==> src/rtl/fetch_stage.sv <==
// Instruction-fetch stage: owns the fetch PC and the IF/ID pipeline register,
// drives the instruction-memory address and handles redirects, imem wait
// states, decode stalls and misaligned fetch addresses.
module fetch_stage #(
  parameter logic [31:0] RESET_PC   = 32'h0000_3000,
  parameter logic [31:0] EXC_VECTOR = 32'h0000_4180
) (
  input  logic        clk,
  input  logic        reset,
  input  logic        stall_d,
  input  logic        br_redirect,
  input  logic [31:0] br_target,
  input  logic        eret_redirect,
  input  logic [31:0] epc,
  input  logic        exc_redirect,
  output logic [31:0] imem_addr,
  input  logic [31:0] imem_rdata,
  input  logic        imem_ready,
  output logic [31:0] instr_d,
  output logic [31:0] pc_d,
  output logic        valid_d,
  output logic        bd_d,
  output logic        adel_d
);

  logic [31:0] pcF_q, pcF_d;
  logic [31:0] ifInstr_q, ifInstr_d;
  logic [31:0] ifPc_q, ifPc_d;
  logic        ifValid_q, ifValid_d;
  logic        ifBd_q, ifBd_d;
  logic        ifAdel_q, ifAdel_d;
  logic        pendV_q, pendV_d;
  logic [31:0] pendPc_q, pendPc_d;

  logic        mis;
  logic        rdy;
  logic        adv;

  // A misaligned fetch never touches imem, so it counts as an immediate
  // completion that produces an address-error entry instead of a word.
  assign mis = (pcF_q[1:0] != 2'b00);
  assign rdy = imem_ready | mis;
  assign adv = rdy & ~stall_d;

  assign imem_addr = pcF_q;
  assign instr_d   = ifInstr_q;
  assign pc_d      = ifPc_q;
  assign valid_d   = ifValid_q;
  assign bd_d      = ifBd_q;
  assign adel_d    = ifAdel_q;

  // Next-state selection: flushes beat stalls, stalls beat wait states, and a
  // branch seen during a wait state is parked until the delay slot arrives.
  always_comb begin
    pcF_d     = pcF_q;
    ifInstr_d = ifInstr_q;
    ifPc_d    = ifPc_q;
    ifValid_d = ifValid_q;
    ifBd_d    = ifBd_q;
    ifAdel_d  = ifAdel_q;
    pendV_d   = pendV_q;
    pendPc_d  = pendPc_q;

    if (exc_redirect || eret_redirect) begin
      pcF_d     = exc_redirect ? EXC_VECTOR : epc;
      ifInstr_d = 32'h0;
      ifPc_d    = 32'h0;
      ifValid_d = 1'b0;
      ifBd_d    = 1'b0;
      ifAdel_d  = 1'b0;
      pendV_d   = 1'b0;
    end else if (stall_d) begin
      pcF_d = pcF_q;
    end else if (!rdy) begin
      ifInstr_d = 32'h0;
      ifValid_d = 1'b0;
      ifBd_d    = 1'b0;
      ifAdel_d  = 1'b0;
      if (br_redirect) begin
        pendV_d  = 1'b1;
        pendPc_d = br_target;
      end
    end else if (adv) begin
      ifInstr_d = mis ? 32'h0 : imem_rdata;
      ifPc_d    = pcF_q;
      ifValid_d = 1'b1;
      ifAdel_d  = mis;
      ifBd_d    = br_redirect | pendV_q;
      if (br_redirect) begin
        pcF_d = br_target;
      end else if (pendV_q) begin
        pcF_d = pendPc_q;
      end else begin
        pcF_d = pcF_q + 32'd4;
      end
      pendV_d = 1'b0;
    end
  end

  // State registers; reset discards any in-flight fetch or parked redirect.
  always_ff @(posedge clk or negedge reset) begin
    if (!reset) begin
      pcF_q     <= RESET_PC;
      ifInstr_q <= 32'h0;
      ifPc_q    <= 32'h0;
      ifValid_q <= 1'b0;
      ifBd_q    <= 1'b0;
      ifAdel_q  <= 1'b0;
      pendV_q   <= 1'b0;
      pendPc_q  <= 32'h0;
    end else begin
      pcF_q     <= pcF_d;
      ifInstr_q <= ifInstr_d;
      ifPc_q    <= ifPc_d;
      ifValid_q <= ifValid_d;
      ifBd_q    <= ifBd_d;
      ifAdel_q  <= ifAdel_d;
      pendV_q   <= pendV_d;
      pendPc_q  <= pendPc_d;
    end
  end

endmodule

==> config.mk <==
export PLATFORM = ihp-sg13g2
export DESIGN_NAME = fetch_stage
export DESIGN_NICKNAME = d
export VERILOG_FILES = /design/src/rtl/fetch_stage.sv
export SDC_FILE = /design/constraint.sdc
export NUM_CORES = 1
export LEC_CHECK = 0
export ABC_AREA = 1
export ABC_CLOCK_PERIOD_IN_PS = 2200
export BUFFER_PORTS_ARGS = -buffer_cell sg13g2_buf_2
export CORE_MARGIN = 22
export CORE_UTILIZATION = 48
export CTS_CLUSTER_DIAMETER = 100
export DETAILED_ROUTE_END_ITERATION = 10
export PLACE_DENSITY = 0.84
export SLEW_MARGIN = 25
export SYNTH_ARGS = -nofsm -noshare
export SYNTH_HDL_FRONTEND = slang
export SYNTH_SLANG_ARGS = --single-unit
==> constraint.sdc <==
create_clock -name clk -period 2.2 [get_ports clk]
set_clock_uncertainty 0.2 [all_clocks]
set_input_delay 0.33 -clock clk [delete_from_list [all_inputs] [get_ports clk]]
set_output_delay 0.33 -clock clk [all_outputs]
set_load 0.1 [all_outputs]
==> results of run 1 <==
worst max-delay path, delay by kind of cell, from the launching register on:
family / cells / cell delay, ns
AOI/OAI and AO/OA: 2 / 0.13
and+or+nand+nor: 14 / 1.87
DFF: 1 / 0.19
power breakdown:
| part | total (W) | internal (W) | switching (W) |
|---|---|---|---|
| combinational | 0.00108 | 0.000375 | 0.000704 |
| sequential | 0.00373 | 0.00362 | 0.000114 |
| clock | 0.00308 | 0.00217 | 0.000908 |
cell families (layout without fill, tap and decap cells):
group,after synthesis,in the layout
multiplexers,32,32
flip-flops,132,132
AND/OR/NAND/NOR,233,233
buffers and inverters,123,532
AO/OA/AOI/OAI,175,175
flip-flops by register name, indices dropped and copies added, names as in the netlist:
register   flops
adel_d         1
instr_d       32
valid_d        1
pendV_q        1
pc_d          32
pendPc_q      32
imem_addr     32
bd_d           1
timing repair:
item	CTS	global route
pin swaps	0	5
gates resized for setup	0	10
setup endpoints to repair	7	12
setup buffers	1	5
hold buffers	80	1
hold endpoints to repair	80	2
final cells by class:
class / count / area (µm²) / area share [%]
Sequential cell: 132 / 6480 / 38.7
Multi-Input combinational cell: 440 / 4260 / 25.5
Timing Repair Buffer: 397 / 4000 / 23.9
Clock buffer: 51 / 1520 / 9.08
Inverter: 80 / 445 / 2.66
Clock inverter: 4 / 21.8 / 0.130
metrics by stage:
| stage | hold WS, ns | TNS (ns) | cells |
|---|---|---|---|
| 2_1_floorplan | 0.0713 | -2.28 | 695 |
| 3_3_place_gp | 0.0771 | -0.631 | 962 |
| 3_5_place_dp | 0.0815 | -0.974 | 962 |
| 4_1_cts | 0.00233 | -1.03 | 1098 |
| 5_1_grt | 0.00114 | -4.32 | 1104 |
| 6_report | 0.0241 | -2.10 | 1104 |
worst max-delay path by stage:
stage / endpoint / slack (ns)
after detailed placement: imem_addr[30]$_DFFE_PN0P_ / -0.17
after global routing: imem_addr[29]$_DFFE_PN0P_ / -0.52
after CTS: imem_addr[30]$_DFFE_PN0P_ / -0.17
after global placement: imem_addr[30]$_DFFE_PN0P_ / -0.11
after floorplan: imem_addr[30]$_DFFE_PN0P_ / -0.36
final: imem_addr[30]$_DFFE_PN0P_ / -0.31
metal layers:
metal	vias up	global-route usage (%)	wire length, µm
Metal1	3289	-	-
Metal5	-	0	33
Metal2	3163	28.0	16800
Metal3	284	17.9	15300
Metal4	3	0.771	1870
placed cells by master, fill, tap and decap left out, types with 5 or more instances in the layout:
cell type	n
sg13g2_a21o_1	13
sg13g2_a21oi_1	34
sg13g2_a22oi_1	30
sg13g2_and2_1	8
sg13g2_buf_1	106
sg13g2_buf_16	16
sg13g2_buf_2	212
sg13g2_buf_8	33
sg13g2_dfrbpq_1	125
sg13g2_dfrbpq_2	7
sg13g2_dlygate4sd3_1	81
sg13g2_inv_1	79
sg13g2_inv_2	5
sg13g2_mux2_1	32
sg13g2_nand2_1	101
sg13g2_nand2_2	6
sg13g2_nand2b_1	9
sg13g2_nand3_1	71
sg13g2_nand4_1	5
sg13g2_nor2_1	19
sg13g2_nor2_2	6
sg13g2_nor3_2	5
sg13g2_o21ai_1	93
==> impl_metrics.toml, run 1 <==
[cells_and_area]
area_delta_synth_final_pct = 45.9
finish.utilization_pct = 71.8
n_antenna_cell = 0
finish.instance_area_mm2 = 0.0167
number_of_nets_in_the_layout = 1203
layout.filler_cells = 947
post_route_cells_drive_above_1_share_pct = 26.4

[detailed_routing]
routedWlPerCell_um = 30.7
firstDrtPassIters = 5
drcViolationCount = 0
finalWirelength_um = 33900
drt-vias-per-instance = 6.10
dr_total_vias = 6739
first_iter_violations = 436
postRouteAntennaNets = 0

[cts]
clkTransAtPathRegs_ns = 0.02
numCtsBuffers = 49
cts_root_buffer = "sg13g2_buf_8"
insertion_delay_ns = 0.37
tritoncts = "built"
htreeDepth = 5
numClockSinks = 132
cts.path.max_buffers = 3

[global_route]
grt_remaining_overflow = 0
vias_in_the_first_global_route = 6672
largest_net_degree_at_the_start_of_global_routing = 17
global_route_wire_length_before_repair_um = 50200
globalRouteTotalUtil_pct = 11.4
antenna_found_initial = 0

[critical_path]
worstReg2RegEnd = "imem_addr[30]$_DFFE_PN0P_"
worst_path_max_delay_cell = "sg13g2_nor3_2"
worst-r2r-cell-count = 16
crit_reg_reg_startpoint = "imem_addr[3]$_DFFE_PN0P_"
critical_path.startpoint = "imem_addr[3]$_DFFE_PN0P_"
cp_data_arrival_time_ns = 2.55
worstPathCellList = "nand2_2 -> nor3_2 -> nand4_1 -> nor3_2 -> nand4_1 -> nor3_2 -> nand4_1 -> nor3_2 -> nand4_1 -> nor3_2 -> nand2_2 -> nor2_2 -> nor2_1 -> o21ai_1 -> nand2b_1 -> o21ai_1"
worst-path-max-fanout = 5
timing.setup.critical_path_class = "reg2reg"
worst_setup_path_start_kind = "flop"
cpMostUsedCell = "sg13g2_nor3_2"
worst-r2r-setup-slack_ns = -0.31
timing.critical_path.slowest_cell_delay_ns = 0.21
cp-end-kind = "flop"
cp_data_required_time_ns = 2.24

[placement]
buffer_ports.inserted = 201
placement.cell_area_mm2 = 0.0138
post-dp-hpwl_um = 23900
dp_slack_ns = -0.167
finalWeightedCongestion = 0.581

[timing]
setup_slack_ns = -0.313
finalSetupViolCount = 10
rsz0062_at_grt = "true"
tightest_slew_ns = 0.475
finalMaxSlewViolations = 0
max_clock_freq_ghz = 0.398
number_of_max_fanout_violations_in_the_final_report = 1
timing.max_slew.rel_slack_pct = 81.1
final_period_minus_worst_setup_slack_ns = 2.51
final.period_utilization_pct = 114
final_hold_viol_count = 0

[synth]
synthSimpleGateAreaFrac_pct = 16.9
combinational_family_with_the_most_area_after_synthesis = "simple AND/OR/NAND/NOR gates"
post-synth-top-area-fraction_pct = 56.4
yosysMostFrequentCell = "sg13g2_dfrbpq_1"
synth_compound_gate_area_share_pct = 15.0
ys_top_cells_by_count = "sg13g2_dfrbpq_1 (132), sg13g2_nand2_1 (105), sg13g2_o21ai_1 (93), sg13g2_inv_1 (78), sg13g2_nand3_1 (71)"
synthMuxAreaShare_pct = 5.07
avg_synthesized_cell_area_um2 = 16.5
synth_cells = 695
post-synth-top-area-cell = "sg13g2_dfrbpq_1"
netlist_top_cells_area = "sg13g2_dfrbpq_1 (56%), sg13g2_o21ai_1 (7.4%), sg13g2_nand2_1 (6.6%), sg13g2_nand3_1 (5.6%), sg13g2_mux2_1 (5.1%)"
synthesis.yosys.warnings = 1
postSynthNetCount = 798
postSynthRegisterBits = 132
synthDistinctLibCells = 24
synthXorXnorAreaFrac_pct = 0
synth.cell_area_mm2 = 0.0115
seq_area_frac_synth_pct = 56.4
synth_flop_cell = "sg13g2_dfrbpq_1"

[worst_hold_path]
min_to = "imem_addr[10]$_DFFE_PN0P_"
hold_class = "in2reg"
hp-start = "epc[10]"
hold_depth = 4

[die]
num_io_pins = 202
core_area_mm2 = 0.0233
effective_utilization_at_floorplan_pct = 49.2
die_width_um = 199
die_area_mm2 = 0.0394
std_cell_rows = 40
floorplan.tapcells = 0
die_h_um = 199

[power_and_ir_drop]
power_density_mw_per_mm2 = 472
vdd.ir_drop.worst_v = 0.00714
p_leak_nw = 578
power.total_w = 0.00789

[run]
cap_viol_max_count = 0

[outcome]
status = "complete, but fails checks"
failed_checks = "fanout limit, setup timing"
Power figures use the tool's default switching activity.
==> inputs of run 2 (changes only) <==
- ABC_AREA: 1 -> not set
- CORE_UTILIZATION: 48 -> 49
==> run 2 against run 1 <==
  * The run ends with fanout limit unresolved
  * Design area up 4.4%
  * Power fell by 2.5%
  * Die area is 6.8% higher
  * Count of clock-buffer cells in the layout is 2 lower
  * Routed wire length increased by 16%
  * Setup slack improved by 0.56 ns
  * Synthesized area rose by 11%
  * Via count is 14% higher
  * Combinational power fell by 12%
  * Sequential cell count stayed put
  * Non-clock buffer count is 10 lower
  * First-iteration DRC count increased by 54%
==> impl_metrics.toml, run 2 <==
[outcome]
status = "complete, but fails checks"
failed_checks = "fanout limit"

[timing]
rsz0062_at_grt = "false"
number_of_max_fanout_violations_in_the_final_report = 1
finalMaxSlewViolations = 0
max_clock_freq_ghz = 0.512
final_hold_viol_count = 0
setup_tns_ns = 0
finalSetupViolCount = 0
timing.max_slew.rel_slack_pct = 83.5
final_period_minus_worst_setup_slack_ns = 1.95
final.period_utilization_pct = 88.7
holdWs_ns = 0.0359
tightest_slew_ns = 0.415

[critical_path]
worst_setup_path_start_kind = "input port"
cp_data_required_time_ns = 2.25
worstReg2RegEnd = "instr_d[23]$_DFFE_PN0P_"
worst_path_max_delay_cell = "sg13g2_dlygate4sd3_1"
crit_reg_reg_startpoint = "imem_addr[1]$_DFFE_PN0P_"
cp_data_arrival_time_ns = 2.00
cp-end-kind = "flop"
timing.critical_path.slowest_cell_delay_ns = 0.38
timing.setup.critical_path_class = "in2reg"
critical_path.endpoint = "instr_d[23]$_DFFE_PN0P_"
critical_path.startpoint = "exc_redirect"
worst-r2r-setup-slack_ns = 0.30
worst-path-max-fanout = 8
worst-r2r-cell-count = 7
cpMostUsedCell = "sg13g2_nor3_2"
worstPathCellList = "dlygate4sd3_1 -> buf_2 -> nor3_2 -> nand2_2 -> nor3_2 -> buf_8 -> buf_1 -> a22oi_1 -> inv_1"

[cts]
htreeDepth = 5
cts.path.max_buffers = 3
post_cts_hold_buffer_count = 75
cts_root_buffer = "sg13g2_buf_8"
insertion_delay_ns = 0.37
tritoncts = "built"
numCtsBuffers = 49
numClockSinks = 132
clkTransAtPathRegs_ns = 0.03
cts_post_setup_buffers_inserted = 0
postCtsResizedCells = 0

[detailed_routing]
routedWlPerCell_um = 34.5
dr_total_vias = 7708
finalWirelength_um = 39300
drcViolationCount = 0
first_iter_violations = 671
firstDrtPassIters = 5
drt-vias-per-instance = 6.76
postRouteAntennaNets = 0

[synth]
combinational_family_with_the_most_area_after_synthesis = "simple AND/OR/NAND/NOR gates"
avg_synthesized_cell_area_um2 = 16.4
synthMuxAreaShare_pct = 5.41
yosysMostFrequentCell = "sg13g2_dfrbpq_1"
synthSimpleGateAreaFrac_pct = 18.0
synth.cell_area_mm2 = 0.0127
seq_area_frac_synth_pct = 50.8
postSynthRegisterBits = 132
synthesis.yosys.warnings = 1
netlist_top_cells_area = "sg13g2_dfrbpq_1 (51%), sg13g2_nand2_1 (5.7%), sg13g2_mux2_1 (5.4%), sg13g2_a22oi_1 (5.4%), sg13g2_a21oi_1 (4.3%)"
synth_flop_cell = "sg13g2_dfrbpq_1"
post-synth-top-area-cell = "sg13g2_dfrbpq_1"
synth_cells = 777
post-synth-top-area-fraction_pct = 50.8
postSynthNetCount = 880
synth_compound_gate_area_share_pct = 17.0
ys_top_cells_by_count = "sg13g2_dfrbpq_1 (132), sg13g2_nand2_1 (100), sg13g2_a22oi_1 (63), sg13g2_a21oi_1 (60), sg13g2_inv_1 (55)"
synthDistinctLibCells = 32
synthXorXnorAreaFrac_pct = 1.03

[power_and_ir_drop]
intPower_w = 0.00603
power_density_mw_per_mm2 = 440
power.total_w = 0.00769
p_switching_w = 0.00166
vdd.ir_drop.worst_v = 0.00913
sequentialPowerShare_pct = 47.5
pwr-share-comb_pct = 12.3
part_of_the_power_in_the_clock_network_pct = 40.2
p_sw_share_pct = 21.6
p_leak_nw = 666

[cells_and_area]
final_common_cell = "sg13g2_buf_2"
post_route_cells_drive_above_1_share_pct = 22.7
area_taken_by_multi_input_logic_gates_mm2 = 0.00528
n_antenna_cell = 0
finish.utilization_pct = 68.4
layout.filler_cells = 1103
sequential_cell_area_mm2 = 0.00647
finish.cell_count_without_fillers = 1141
commonest_cells_after_routing_fill_and_taps_aside = "sg13g2_buf_2 (203), sg13g2_dfrbpq_1 (132), sg13g2_buf_1 (107), sg13g2_nand2_1 (100), sg13g2_dlygate4sd3_1 (75)"
number_of_nets_in_the_layout = 1242
area_delta_synth_final_pct = 37.1

[global_route]
grt_remaining_overflow = 0
largest_net_degree_at_the_start_of_global_routing = 17
globalRouteTotalUtil_pct = 12.3
vias_in_the_first_global_route = 7543
global_route_wire_length_before_repair_um = 58000
antenna_found_initial = 0

[placement]
post-dp-hpwl_um = 28500
buffer_ports.inserted = 201
finalWeightedCongestion = 0.553
placed_cells_incl_taps = 1013

[die]
die_area_mm2 = 0.0421
num_io_pins = 202
die_width_um = 205
die_h_um = 205
core_area_mm2 = 0.0255
floorplan.tapcells = 0
std_cell_rows = 42
effective_utilization_at_floorplan_pct = 49.9

[worst_hold_path]
hold_class = "in2async"

[run]
cap_viol_max_count = 0
## run 2: changes by cell type after synthesis, moves of 13 or more
| cell | before | now |
|---|---|---|
| sg13g2_nand3_1 | 71 | 20 |
| sg13g2_o21ai_1 | 93 | 50 |
| sg13g2_a22oi_1 | 30 | 63 |
| sg13g2_a21oi_1 | 34 | 60 |
| sg13g2_inv_1 | 78 | 55 |
| sg13g2_nor3_1 | 1 | 19 |
| sg13g2_buf_2 | 4 | 20 |
| sg13g2_a221oi_1 | 4 | 17 |
## run 2: layout make-up
type                            count  share of cell area [%]
Timing Repair Buffer              387                    22.3
Sequential cell                   132                    37.0
Multi-Input combinational cell    514                    30.2
Inverter                           55                    1.71
Clock inverter                      4                   0.125
Clock buffer                       49                    8.61
## run 2: metrics by stage
| stage | area [µm²] | worst slack (ns) |
|---|---|---|
| after floorplan | 12700 | 0.330 |
| after global placement | 14700 | 0.359 |
| after detailed placement | 14700 | 0.366 |
| after CTS | 17500 | 0.350 |
| after global routing | 17500 | 0.219 |
| final | 17500 | 0.248 |
## run 2: cell families after synthesis
group,after synthesis
AO/OA/AOI/OAI,209
XOR/XNOR,9
flip-flops,132
multiplexers,38
buffers and inverters,131
AND/OR/NAND/NOR,258
## run 2: worst min path at each step
stage | endpoint | depth (start not counted) | start
floorplan | pendPc_q[6]$_DFFE_PN0P_ | 2 | pendPc_q[6]$_DFFE_PN0P_
global placement | pendPc_q[6]$_DFFE_PN0P_ | 2 | pendPc_q[6]$_DFFE_PN0P_
detailed placement | bd_d$_DFFE_PN0P_ | 2 | bd_d$_DFFE_PN0P_
CTS | imem_addr[6]$_DFFE_PN0P_ | 3 | epc[6]
global route | imem_addr[6]$_DFFE_PN0P_ | 3 | epc[6]
finish | imem_addr[28]$_DFFE_PN0P_ | 1 | reset
## run 2: critical path, delay by kind of cell
family,cells,cell delay (ns)
AND/OR/NAND/NOR,3,0.63
AO/OA/AOI/OAI,1,0.12
buffers and inverters,5,0.93
## run 2: power groups by stage
stage	Clock, W	Sequential (W)	Combinational, W
after floorplan	0	0.00388	0.000328
after global placement	0	0.00367	0.000826
after detailed placement	0	0.00367	0.000839
after CTS	0.00306	0.00365	0.000930
after global routing	0.00320	0.00367	0.00100
final	0.00309	0.00365	0.000946
## run 2: layer usage
| metal | global-route usage [%] | routed length [µm] |
|---|---|---|
| Metal2 | 31.4 | 19200 |
| Metal4 | 1.09 | 3650 |
| Metal3 | 18.1 | 16300 |
| Metal5 | 0.0745 | 181 |
==> inputs of run 3 (changes only) <==
- ABC_CLOCK_PERIOD_IN_PS: 2200 -> 2000
- CORE_UTILIZATION: 49 -> 50
- PLACE_DENSITY: 0.84 -> 0.82
- clock period: 2.2 -> 2 ns (I/O delays scaled with it)
==> run 3 against run 2 <==
  * The run still ends with fanout limit unresolved
  * Via count shrank 0.71%
  * Hold slack worse by 0.021 ns
  * Largest cell class unchanged
  * Combinational power grew 12%
  * Critical path depth fell by 3
  * Largest power group unchanged
  * Die area fell by 1.6%
  * Sequential share of layout area is 0.27 points lower
  * Register-to-register slack got worse by 0.14 ns
  * First-iteration DRC count is 1.5% lower
  * Highest routed layer unchanged
  * Critical path type is now reg2reg
==> impl_metrics.toml, run 3 (same netlist as run 2, synthesis figures left out) <==
[detailed_routing]
metal4_wirelength_um = 3080
metal2Wirelength_um = 19600
drt-vias-per-instance = 6.67
metal3_length_um = 16700
postRouteAntennaNets = 0
drcViolationCount = 0
first_iter_violations = 661
firstDrtPassIters = 5
routedWlPerCell_um = 34.4
dr_total_vias = 7653
finalWirelength_um = 39500

[timing]
rsz0062_at_grt = "false"
setup_tns_ns = 0
finalMaxSlewViolations = 0
timing.max_slew.rel_slack_pct = 77.3
tightest_slew_ns = 0.568
finalSetupViolCount = 0
number_of_max_fanout_violations_in_the_final_report = 1
final.period_utilization_pct = 91.8
final_period_minus_worst_setup_slack_ns = 1.84
final_hold_viol_count = 0
max_clock_freq_ghz = 0.545

[outcome]
failed_checks = "fanout limit"
status = "complete, but fails checks"

[placement]
placement.cell_area_mm2 = 0.0148
finalWeightedCongestion = 0.607
post-dp-hpwl_um = 28100
buffer_ports.inserted = 201

[power_and_ir_drop]
power_density_mw_per_mm2 = 481
vdd.ir_drop.worst_v = 0.00844
p_leak_nw = 643

[cts]
cts.path.max_buffers = 3
htreeDepth = 5
cts_post_setup_buffers_inserted = 0
post_cts_hold_buffer_count = 80
cts_root_buffer = "sg13g2_buf_8"
postCtsResizedCells = 0
numClockSinks = 132
tritoncts = "built"
clkTransAtPathRegs_ns = 0.02
numCtsBuffers = 49
insertion_delay_ns = 0.37

[die]
std_cell_rows = 42
floorplan.tapcells = 0
die_h_um = 204
die_width_um = 204
num_io_pins = 202
effective_utilization_at_floorplan_pct = 50.3
core_area_mm2 = 0.0253
die_area_mm2 = 0.0415

[worst_hold_path]
hold_class = "in2reg"
min_to = "imem_addr[20]$_DFFE_PN0P_"
hp-start = "epc[20]"
hold_depth = 4

[global_route]
grt_remaining_overflow = 0
largest_net_degree_at_the_start_of_global_routing = 17
global_route_wire_length_before_repair_um = 58100
vias_in_the_first_global_route = 7494
globalRouteTotalUtil_pct = 12.5
antenna_found_initial = 0

[critical_path]
worstPathCellList = "or3_1 -> nand2_2 -> nor3_2 -> buf_1 -> a22oi_1 -> inv_1"
worst-r2r-cell-count = 6
cp_data_required_time_ns = 2.04
timing.critical_path.slowest_cell_delay_ns = 0.37
worst-r2r-setup-slack_ns = 0.16
worstReg2RegEnd = "instr_d[15]$_DFFE_PN0P_"
timing.setup.critical_path_class = "reg2reg"
worst_setup_path_start_kind = "flop"
cp-end-kind = "flop"
worst-path-max-fanout = 8
crit_reg_reg_startpoint = "imem_addr[1]$_DFFE_PN0P_"
worst_path_max_delay_cell = "sg13g2_nor3_2"
cp_data_arrival_time_ns = 1.88

[cells_and_area]
final_common_cell = "sg13g2_buf_2"
commonest_cells_after_routing_fill_and_taps_aside = "sg13g2_buf_2 (205), sg13g2_dfrbpq_1 (132), sg13g2_buf_1 (104), sg13g2_nand2_1 (100), sg13g2_dlygate4sd3_1 (80)"
finish.instance_area_mm2 = 0.0176
area_delta_synth_final_pct = 38.1
post_route_cells_drive_above_1_share_pct = 23.0
number_of_nets_in_the_layout = 1249
layout.filler_cells = 1092
n_antenna_cell = 0

[run]
cap_viol_max_count = 0
run 3: per-stage QoR:
| stage | util [%] | power, W | hold WS, ns | setup WS [ns] | instances |
|---|---|---|---|---|---|
| finish | 69.5 | 0.00845 | 0.0145 | 0.164 | 1148 |
| global route | 69.5 | 0.00866 | 0.00384 | 0.0724 | 1148 |
| CTS | 69.5 | 0.00841 | 0.00194 | 0.206 | 1148 |
| detailed placement | 58.3 | 0.00497 | 0.0771 | 0.190 | 1015 |
| global placement | 58.3 | 0.00495 | 0.0741 | 0.241 | 1015 |
| floorplan | - | 0.00463 | 0.0625 | 0.130 | 777 |
run 3: layout make-up:
type                            count  area [µm²]  area share [%]
Clock inverter                      4        21.8           0.124
Inverter                           55         299            1.70
Multi-Input combinational cell    514        5280            30.0
Timing Repair Buffer              394        4020            22.9
Sequential cell                   132        6470            36.8
Clock buffer                       49        1500            8.55
run 3: metal layers:
metal | share of wire (%) | track usage, % | up-vias
Metal1 | - | - | 3598
Metal2 | 50 | 32.1 | 3570
Metal5 | 0.28 | 0.0419 | -
Metal4 | 7.8 | 0.716 | 17
Metal3 | 42 | 18.6 | 468
run 3: worst max-delay path: cells and delay by family (launching register included):
family	cells	cell delay, ns
flops	1	0.29
buf+inv	2	0.31
compound gates	1	0.11
simple gates	3	0.80
run 3: worst max path at each step:
stage / startpoint / endpoint / slack, ns / cells after the start
global placement: eret_redirect / instr_d[12]$_DFFE_PN0P_ / 0.24 / 9
detailed placement: eret_redirect / instr_d[11]$_DFFE_PN0P_ / 0.19 / 9
CTS: imem_addr[4]$_DFFE_PN0P_ / imem_addr[28]$_DFFE_PN0P_ / 0.21 / 5
finish: imem_addr[1]$_DFFE_PN0P_ / instr_d[15]$_DFFE_PN0P_ / 0.16 / 6
floorplan: imem_addr[4]$_DFFE_PN0P_ / imem_addr[31]$_DFFE_PN0P_ / 0.13 / 7
global route: imem_addr[1]$_DFFE_PN0P_ / instr_d[15]$_DFFE_PN0P_ / 0.07 / 6
run 3: power by group:
part           total (W)  internal (W)  switching, W
logic            0.00106      0.000384      0.000672
clock network    0.00338       0.00237       0.00101
registers        0.00402       0.00388      0.000134
